File: config.mk
export PLATFORM = ihp-sg13g2
export DESIGN_NAME = fsm_flow_ctrl
export DESIGN_NICKNAME = d
export VERILOG_FILES = /design/src/rtl/fsm_flow_ctrl_pkg.sv /design/src/rtl/fsm_flow_ctrl_chan_thresh_cmp.sv /design/src/rtl/fsm_flow_ctrl.sv
export SDC_FILE = /design/constraint.sdc
export NUM_CORES = 1
export LEC_CHECK = 0
export BUFFER_PORTS_ARGS = -buffer_cell sg13g2_buf_2
export CORE_MARGIN = 17
export CORE_UTILIZATION = 52
export DETAILED_ROUTE_END_ITERATION = 12
export PLACE_DENSITY = 0.82
export SYNTH_ARGS = -nofsm -noshare
export SYNTH_HDL_FRONTEND = slang
export SYNTH_HIERARCHICAL = 1
export SYNTH_SLANG_ARGS = --single-unit
File: constraint.sdc
create_clock -name clk -period 1.3 [get_ports clk]
set_input_delay 0.065 -clock clk [delete_from_list [all_inputs] [get_ports clk]]
set_output_delay 0.065 -clock clk [all_outputs]
set_load 0.01 [all_outputs]
File: src/rtl/fsm_flow_ctrl_pkg.sv
// Shared state encoding and threshold validation for the FIFO flow-control FSM.
package fsm_flow_ctrl_pkg;

  typedef enum logic [2:0] {
    ST_RESET  = 3'd0,
    ST_INIT   = 3'd1,
    ST_IDLE   = 3'd2,
    ST_ACTIVE = 3'd3,
    ST_ERROR  = 3'd4
  } state_e;

  // A usable window needs L strictly below H, and H must be reachable by a FIFO count.
  function automatic logic threshold_valid(input logic [31:0] l,
                                           input logic [31:0] h,
                                           input logic [31:0] depth);
    if ((l < h) && (h <= depth)) begin
      return 1'b1;
    end else begin
      return 1'b0;
    end
  endfunction

endpackage

File: src/rtl/fsm_flow_ctrl_chan_thresh_cmp.sv
// Combinational count-vs-threshold comparators for one FIFO channel.
module chan_thresh_cmp #(
  parameter int CNT_W    = 5,
  parameter int UMBRAL_W = 8
) (
  input  logic [CNT_W-1:0]    count,
  input  logic [UMBRAL_W-1:0] thr_l,
  input  logic [UMBRAL_W-1:0] thr_h,
  output logic                almost_empty,
  output logic                almost_full
);

  // Compare at the wider of the two widths so neither operand is truncated.
  localparam int CMP_W = (CNT_W > UMBRAL_W) ? CNT_W : UMBRAL_W;

  logic [CMP_W-1:0] count_s;
  logic [CMP_W-1:0] thr_l_s;
  logic [CMP_W-1:0] thr_h_s;

  assign count_s      = CMP_W'(count);
  assign thr_l_s      = CMP_W'(thr_l);
  assign thr_h_s      = CMP_W'(thr_h);
  assign almost_empty = (count_s <= thr_l_s);
  assign almost_full  = (count_s >= thr_h_s);

endmodule

File: src/rtl/fsm_flow_ctrl.sv
// N-channel FIFO flow-control FSM: threshold capture, idle/active tracking,
// per-channel almost-empty/full flags, pause request and sticky error.
module fsm_flow_ctrl
  import fsm_flow_ctrl_pkg::*;
#(
  parameter int NUM_FIFOS  = 8,
  parameter int FIFO_DEPTH = 16,
  parameter int UMBRAL_W   = 8,
  parameter int CNT_W      = $clog2(FIFO_DEPTH + 1)
) (
  input  logic                       clk,
  input  logic                       reset,
  input  logic                       init,
  input  logic [UMBRAL_W-1:0]        umbral_L,
  input  logic [UMBRAL_W-1:0]        umbral_H,
  input  logic [NUM_FIFOS-1:0]       empty_fifo,
  input  logic [NUM_FIFOS*CNT_W-1:0] fifo_count,
  input  logic [NUM_FIFOS-1:0]       fifo_ovf,
  output logic [2:0]                 state,
  output logic [UMBRAL_W-1:0]        umbral_L_out,
  output logic [UMBRAL_W-1:0]        umbral_H_out,
  output logic                       idle_out,
  output logic [NUM_FIFOS-1:0]       almost_empty,
  output logic [NUM_FIFOS-1:0]       almost_full,
  output logic                       pause,
  output logic                       error_out,
  output logic [NUM_FIFOS-1:0]       error_chan
);

  state_e                state_r;
  logic [UMBRAL_W-1:0]   umbral_l_r;
  logic [UMBRAL_W-1:0]   umbral_h_r;
  logic                  idle_r;
  logic                  error_r;
  logic                  pause_r;
  logic [NUM_FIFOS-1:0]  ae_r;
  logic [NUM_FIFOS-1:0]  af_r;
  logic [NUM_FIFOS-1:0]  error_chan_r;

  logic [NUM_FIFOS-1:0]  ae_cmp_s;
  logic [NUM_FIFOS-1:0]  af_cmp_s;
  logic                  all_empty_s;
  logic                  any_ovf_s;
  logic                  cfg_ok_s;

  for (genvar i = 0; i < NUM_FIFOS; i++) begin : g_chan
    chan_thresh_cmp #(
      .CNT_W    (CNT_W),
      .UMBRAL_W (UMBRAL_W)
    ) u_cmp (
      .count        (fifo_count[i*CNT_W +: CNT_W]),
      .thr_l        (umbral_l_r),
      .thr_h        (umbral_h_r),
      .almost_empty (ae_cmp_s[i]),
      .almost_full  (af_cmp_s[i])
    );
  end

  assign all_empty_s = &empty_fifo;
  assign any_ovf_s   = |fifo_ovf;
  assign cfg_ok_s    = threshold_valid(32'(umbral_L), 32'(umbral_H), 32'(FIFO_DEPTH));

  // Outputs are registered against the state being entered, so flags always
  // match the state shown on the same cycle.
  always_ff @(posedge clk or negedge reset) begin
    if (!reset) begin
      state_r      <= ST_RESET;
      umbral_l_r   <= {UMBRAL_W{1'b0}};
      umbral_h_r   <= {UMBRAL_W{1'b0}};
      idle_r       <= 1'b0;
      error_r      <= 1'b0;
      pause_r      <= 1'b0;
      ae_r         <= {NUM_FIFOS{1'b0}};
      af_r         <= {NUM_FIFOS{1'b0}};
      error_chan_r <= {NUM_FIFOS{1'b0}};
    end else begin
      idle_r  <= 1'b0;
      error_r <= 1'b0;
      pause_r <= 1'b0;
      ae_r    <= {NUM_FIFOS{1'b0}};
      af_r    <= {NUM_FIFOS{1'b0}};
      case (state_r)
        ST_RESET: begin
          state_r <= ST_INIT;
        end
        ST_INIT: begin
          if (init) begin
            // Thresholds are latched even when rejected, to aid debug.
            umbral_l_r <= umbral_L;
            umbral_h_r <= umbral_H;
            if (cfg_ok_s) begin
              state_r <= ST_IDLE;
              idle_r  <= 1'b1;
              ae_r    <= {NUM_FIFOS{1'b1}};
            end else begin
              state_r      <= ST_ERROR;
              error_r      <= 1'b1;
              error_chan_r <= {NUM_FIFOS{1'b0}};
            end
          end else begin
            state_r <= ST_INIT;
          end
        end
        ST_IDLE: begin
          if (init) begin
            state_r <= ST_INIT;
          end else if (!all_empty_s) begin
            state_r <= ST_ACTIVE;
            ae_r    <= ae_cmp_s;
            af_r    <= af_cmp_s;
            pause_r <= |af_cmp_s;
          end else begin
            state_r <= ST_IDLE;
            idle_r  <= 1'b1;
            ae_r    <= {NUM_FIFOS{1'b1}};
          end
        end
        ST_ACTIVE: begin
          if (any_ovf_s) begin
            state_r      <= ST_ERROR;
            error_r      <= 1'b1;
            error_chan_r <= fifo_ovf;
          end else if (all_empty_s) begin
            state_r <= ST_IDLE;
            idle_r  <= 1'b1;
            ae_r    <= {NUM_FIFOS{1'b1}};
          end else begin
            state_r <= ST_ACTIVE;
            ae_r    <= ae_cmp_s;
            af_r    <= af_cmp_s;
            pause_r <= |af_cmp_s;
          end
        end
        ST_ERROR: begin
          state_r <= ST_ERROR;
          error_r <= 1'b1;
        end
        default: begin
          state_r <= ST_RESET;
        end
      endcase
    end
  end

  assign state        = state_r;
  assign umbral_L_out = umbral_l_r;
  assign umbral_H_out = umbral_h_r;
  assign idle_out     = idle_r;
  assign almost_empty = ae_r;
  assign almost_full  = af_r;
  assign pause        = pause_r;
  assign error_out    = error_r;
  assign error_chan   = error_chan_r;

endmodule

==> reports/metrics.cfg, run 1 <==
[critical_path]
regToRegSetupSlack_ns = 0.03
cp.required_ns = 1.41
endpoint_kind = register
crit_type = register to register
reg2reg_from = umbral_H_out[0]
startpoint_type = register
worst-endpoint-arrival_ns = 1.38
reg2reg_to = pause
reg2reg_depth = 9
critical_path.max_fanout = 6

[synthesis]
yosys_warnings = 11
ys.flop_type = dfrbpq_1
yosysSeqAreaShare = 0.388
yosys_register_bits = 45
syn_area_um2 = 5690
synth_fp_nets = 488
yosysUniqueCellTypes = 30
synth_area_per_cell_um2 = 13.8
synth_cells = 413

[min_path]
min_from = umbral_L[7]
min_to = umbral_L_out[7]
holdPathStages = 2
hold_class = input port to register

[detailed_routing]
drt_first_pass_iters = 4
drc_errors = 0
ant_nets = 0
metal2_length_mm = 7.73
drtIter0Drc = 249
vias = 3541
metal4_length_um = 966
wirelength_mm = 14.7
wl_metal3_mm = 6.00
via_per_inst = 6.02
drt-wirelength-per-cell_um = 25.0

[global_route]
gr-total-overflow = 0
track_usage = 0.104
grt_pass1_wl_mm = 22.9
antenna_found_initial = 0
grt_max_degree = 9
grt_pass1_vias = 3486

[die]
taps = 0
dieArea_um2 = 19200
core_area_um2 = 10600
die_y_um = 139
die_x_um = 139
start_util = 0.535
ioPinCount = 121
fp-row-count = 27

[finish]
mostFrequentLayoutCells = 136 x buf_2, 73 x o21ai_1, 46 x inv_1
layout-drive-gt1-share = 0.304
finalInstanceArea_um2 = 7310
num-nets-final = 662
layout_commonest_cell = buf_2
nFillCells = 555
antenna_cells = 0
syn_to_final_growth_pct = 28.5

[clock_network]
cts_tree = done
clock-sinks = 45
htreeDepth = 3
clkLatencyLatePin_ns = 0.23
cts.clk_slew.worst_paths_ns = 0.05
cts_inserted_buffers = 9
cts-root-buf = buf_4
cts_setup_buffers = 0
clock_path_buffers = 2

[timing]
setup_slack_ns = 0.0348
hold_violations = 0
drv_fanout = 0
fmax_mhz = 790
hold_slack_ns = 0.0454
tightest_slew_ns = 0.344
period_minus_slack_ns = 1.27
period_share = 0.973
slew_violations = 0
rsz0062_at_grt = true
finClkSkew_ns = 0.00715
finalSetupTns_ns = 0
relSlewSlack = 0.863
final-setup-viol-count = 0

[power]
pwr-share-comb = 0.449
leakagePower_nw = 251
sw_frac_of_total = 0.351
seqPwrFrac = 0.454
p_int_mw = 3.67
p_sw_mw = 1.98
power_density_nw_per_um2 = 772
p_clk_frac = 0.098
peakVddDrop_mv = 16.8

[placement]
dp.final_hpwl_mm = 12.4
gp_congestion = 0.560
numPortBuffers = 120
post_dp_cell_area_um2 = 7120
pre_cts_ws_ns = 0.0227

[flow_run]
maxCapViolations = 0

[status]
status = finished clean

[cell families (layout without fill, tap and decap cells)]
family / Yosys count / in the layout / synth area share
simple gates: 144 / 144 / 0.225
compound gates: 142 / 142 / 0.253
buf+inv: 67 / 242 / 0.0868
flops: 45 / 45 / 0.388
mux: 14 / 14 / 0.0450
xor+xnor: 1 / 1 / 0.00255
[critical path: stages (launching register included)]
cell      delay, ns
dfrbpq_2       0.23
buf_2          0.13
nand2b_1       0.10
o21ai_1        0.11
a22oi_1        0.07
a221oi_1       0.12
nor2_2         0.08
nor4_2         0.15
nand2_1        0.07
and2_1         0.08
[Yosys cell counts (2+ instances only)]
master / number / area share
nor4_1: 3 / 0.0057
a21oi_1: 28 / 0.045
a21o_1: 8 / 0.018
nand3b_1: 2 / 0.0045
nor4_2: 3 / 0.011
nand3_1: 9 / 0.014
nand4_1: 2 / 0.0038
nand2b_1: 24 / 0.038
nor2b_1: 10 / 0.016
and2_1: 18 / 0.029
nor2_1: 28 / 0.036
inv_1: 43 / 0.041
buf_2: 3 / 0.0048
o21ai_1: 73 / 0.12
nor3_1: 17 / 0.027
buf_1: 2 / 0.0026
nand2_1: 23 / 0.029
a221oi_1: 17 / 0.043
dfrbpq_1: 45 / 0.39
mux2_1: 13 / 0.041
inv_4: 16 / 0.031
a22oi_1: 16 / 0.031
buf_4: 3 / 0.0077
[through the flow]
| stage | util | total power, mW | instances |
|---|---|---|---|
| after floorplan | - | 3.93 | 413 |
| after global placement | 0.670 | 4.94 | 576 |
| after detailed placement | 0.670 | 5.03 | 576 |
| final | 0.687 | 5.64 | 588 |
| after global routing | 0.687 | 6.03 | 588 |
| after CTS | 0.684 | 5.58 | 588 |
[power by group through the flow]
stage               clock [mW]  sequential (mW)  combinational [mW]
CTS                      0.563             2.55                2.47
floorplan                    0             2.76                1.16
finish                   0.550             2.56                2.53
global route             0.622             2.60                2.80
global placement             0             2.55                2.39
detailed placement           0             2.57                2.46
[routing by layer]
layer | up-vias | part of all wire | global-route usage
Metal1 | 1834 | - | -
Metal3 | 158 | 0.41 | 0.151
Metal4 | 0 | 0.066 | 0.00315
Metal2 | 1549 | 0.53 | 0.278
Metal5 | - | 0 | 0
[timing repair]
action / CTS / global route
gates resized for setup: 1 / 12
pin swaps: 0 / 2
hold buffers: 0 / 0
setup endpoints to repair: 1 / 13
[cell type report]
type                    count  area, um^2  share of cell area
multi-input cells         301        3000               0.411
flip-flops and latches     45        2210               0.303
repair buffers            171        1530               0.210
inverters                  59         408              0.0559
clock buffers               9         131              0.0179
clock inverters             3        16.3             0.00223
[worst max-delay path by stage]
stage,depth (start not counted),from,slack (ns),end
after floorplan,6,umbral_H_out[4],0.13,pause
after global placement,9,umbral_H_out[0],0.08,pause
after detailed placement,9,umbral_H_out[0],0.02,pause
after CTS,9,umbral_H_out[0],0.03,pause
after global routing,9,umbral_H_out[0],-0.09,pause
final,9,umbral_H_out[0],0.03,pause
[flip-flops by register name (all words and copies together), names as in the netlist]
name / count
almost_empty: 8
almost_full: 8
error_chan: 8
error_out: 1
idle_out: 1
pause: 1
state: 2
umbral_H_out: 8
umbral_L_out: 8
No activity file was read; power rests on OpenSTA's default activity.
==> run 2: changes to the inputs <==
--- a/config.mk
+++ b/config.mk
@@ -7,10 +7,9 @@
 export LEC_CHECK = 0
 export BUFFER_PORTS_ARGS = -buffer_cell sg13g2_buf_2
 export CORE_MARGIN = 17
-export CORE_UTILIZATION = 52
+export CORE_UTILIZATION = 51
 export DETAILED_ROUTE_END_ITERATION = 12
 export PLACE_DENSITY = 0.82
 export SYNTH_ARGS = -nofsm -noshare
 export SYNTH_HDL_FRONTEND = slang
-export SYNTH_HIERARCHICAL = 1
 export SYNTH_SLANG_ARGS = --single-unit
==> run 2 against run 1 <==
Net effect:
- non-clock buffer count fell by 7
- routed wire length fell by 10%
- synthesized cell count shrank 13%
- sequential cell count did not move
- register-to-register slack hardly changed
- combinational power shrank 7%
- largest cell class unchanged
- largest power group unchanged
- highest routed layer unchanged
==> reports/metrics.cfg, run 2 <==
[timing]
drv_fanout = 0
period_minus_slack_ns = 1.26
final-setup-viol-count = 0
tightest_slew_ns = 0.394
finClkSkew_ns = 0.00472
rsz0062_at_grt = true
fmax_mhz = 793
relSlewSlack = 0.843
slew_violations = 0
hold_violations = 0
period_share = 0.970

[detailed_routing]
metal2_length_mm = 7.21
drtIter0Drc = 329
drt_first_pass_iters = 4
drc_errors = 0
via_per_inst = 6.03
drt-wirelength-per-cell_um = 25.4
top_layer = Metal4
vias = 3134
wirelength_mm = 13.2
ant_nets = 0
wl_metal3_mm = 5.41
metal4_length_um = 585

[power]
peakVddDrop_mv = 12.9
pwr-share-comb = 0.439
sw_frac_of_total = 0.333
p_sw_mw = 1.78
seqPwrFrac = 0.457
p_clk_frac = 0.104
total_power_mw = 5.36
leakagePower_nw = 235
p_int_mw = 3.58
power_density_nw_per_um2 = 786

[placement]
numPortBuffers = 120
gp_congestion = 0.563
post_dp_cell_area_um2 = 6560
dp.final_hpwl_mm = 11.1

[clock_network]
clock_path_buffers = 2
cts_inserted_buffers = 9
cts_tree = done
clock-sinks = 45
cts-root-buf = buf_4
cts.clk_slew.worst_paths_ns = 0.04
clkLatencyLatePin_ns = 0.23
htreeDepth = 3

[synthesis]
yosys_warnings = 1
yosys_register_bits = 45
synth_cells = 360
synth_top_area_share = 0.416
syn_area_um2 = 5300
yosys-top-cells-count = 45 x dfrbpq_1, 32 x a21oi_1, 32 x o21ai_1, 27 x nand2b_1, 25 x nor2_1
synth_area_per_cell_um2 = 14.7
yosys.area.top_type = dfrbpq_1
yosysUniqueCellTypes = 29
yosysSeqAreaShare = 0.416
synthTopCellsByArea = dfrbpq_1 42%, a21oi_1 5.5%, o21ai_1 5.5%
synth_fp_nets = 435
ys.flop_type = dfrbpq_1
yosysMostFrequentCell = dfrbpq_1

[critical_path]
reg2reg_from = umbral_H_out[0]
startpoint_type = register
endpoint_kind = register
regToRegSetupSlack_ns = 0.04
startpoint = umbral_H_out[0]
critical_path.max_fanout = 4
worst-endpoint-arrival_ns = 1.36
cp.required_ns = 1.40
path_cells = nand2b_1 > a221oi_1 > buf_2 > nor4_2 > nor4_2 > buf_2 > nand3_1 > nor4_2 > a21oi_1
crit_path_top_delay_cell = dfrbpq_2
critical_path.max_stage_delay_ns = 0.20
crit_top_cell = nor4_2
reg2reg_depth = 9
crit_type = register to register
reg2reg_to = pause

[finish]
num-nets-final = 594
syn_to_final_growth_pct = 28.8
fin_util = 0.686
layout-drive-gt1-share = 0.304
layout_commonest_cell = buf_2
antenna_cells = 0
finalInstanceArea_um2 = 6830
mostFrequentLayoutCells = 132 x buf_2, 43 x dfrbpq_1, 32 x o21ai_1

[global_route]
grt_pass1_vias = 3119
gr-total-overflow = 0
grt_pass1_wl_mm = 20.4
antenna_found_initial = 0
grt_max_degree = 9
track_usage = 0.0981

[die]
start_util = 0.533
core_area_um2 = 9950
dieArea_um2 = 18500
die_x_um = 136
taps = 0
die_y_um = 136
fp-row-count = 26
ioPinCount = 121

[status]
status = finished clean

[min_path]
min_to = umbral_L_out[5]
hold_class = input port to register
min_from = umbral_L[5]
holdPathStages = 2

[flow_run]
maxCapViolations = 0

## run 2: layout make-up
cell class,count,area (um^2)
clock inverter,3,16.3
clock buffer,9,131
inverter,24,145
sequential,45,2210
multi-input combinational,275,2880
timing repair buffer,164,1450
fill,507,3120
## run 2: kinds of logic (layout without fill, tap and decap cells)
kind of cell              after synthesis  after routing  share of synthesized area
buffers and inverters                  40            200                     0.0524
DFF                                    45             45                      0.416
xor gates and xnor gates                2              2                    0.00548
AOI/OAI and AO/OA                     111            111                      0.222
muxes                                  16             16                     0.0551
and+or+nand+nor                       146            146                      0.250
## run 2: how the worst max path moves through the flow
stage / slack (ns) / cells after the start / end
after floorplan: 0.04 / 7 / pause
after global placement: 0.02 / 8 / error_chan[3]
after detailed placement: -0.07 / 8 / almost_empty[1]
after CTS: 0.006 / 8 / pause
after global routing: -0.07 / 9 / pause
final: 0.04 / 9 / pause
## run 2: critical path: cells and delay by family, from the launching register on
kind / cells / cell delay, ns
buffers and inverters: 2 / 0.24
AO/OA/AOI/OAI: 2 / 0.24
flip-flops: 1 / 0.20
AND/OR/NAND/NOR: 5 / 0.45
## run 2: power by group through the flow
stage	Combinational, mW	Sequential, mW	Clock [mW]
after detailed placement	2.21	2.47	0
final	2.36	2.45	0.556
after CTS	2.23	2.44	0.569
after floorplan	1.35	2.47	0
after global placement	2.15	2.46	0
after global routing	2.60	2.49	0.627
## run 2: repair_timing
| action | in CTS | in global routing |
|---|---|---|
| pin swaps | 0 | 4 |
| hold buffers | 0 | 0 |
| gates resized for setup | 2 | 17 |
| setup buffers | 0 | 4 |
| setup endpoints to repair | 1 | 10 |
## run 2: per-stage QoR
step	worst slack, ns	hold WS, ns	setup TNS [ns]	std cells
floorplan	0.0432	0.162	0	360
global placement	0.0200	0.267	0	504
detailed placement	-0.0674	0.269	-0.520	504
CTS	0.00616	0.0256	0	516
global route	-0.0708	0.0218	-0.0738	520
finish	0.0389	0.0389	0	520
## run 2: metal layers
| layer | GRT usage | vias to the layer above |
|---|---|---|
| Metal1 | - | 1643 |
| Metal5 | 0 | - |
| Metal2 | 0.263 | 1370 |
| Metal3 | 0.141 | 121 |
| Metal4 | 0.00280 | 0 |
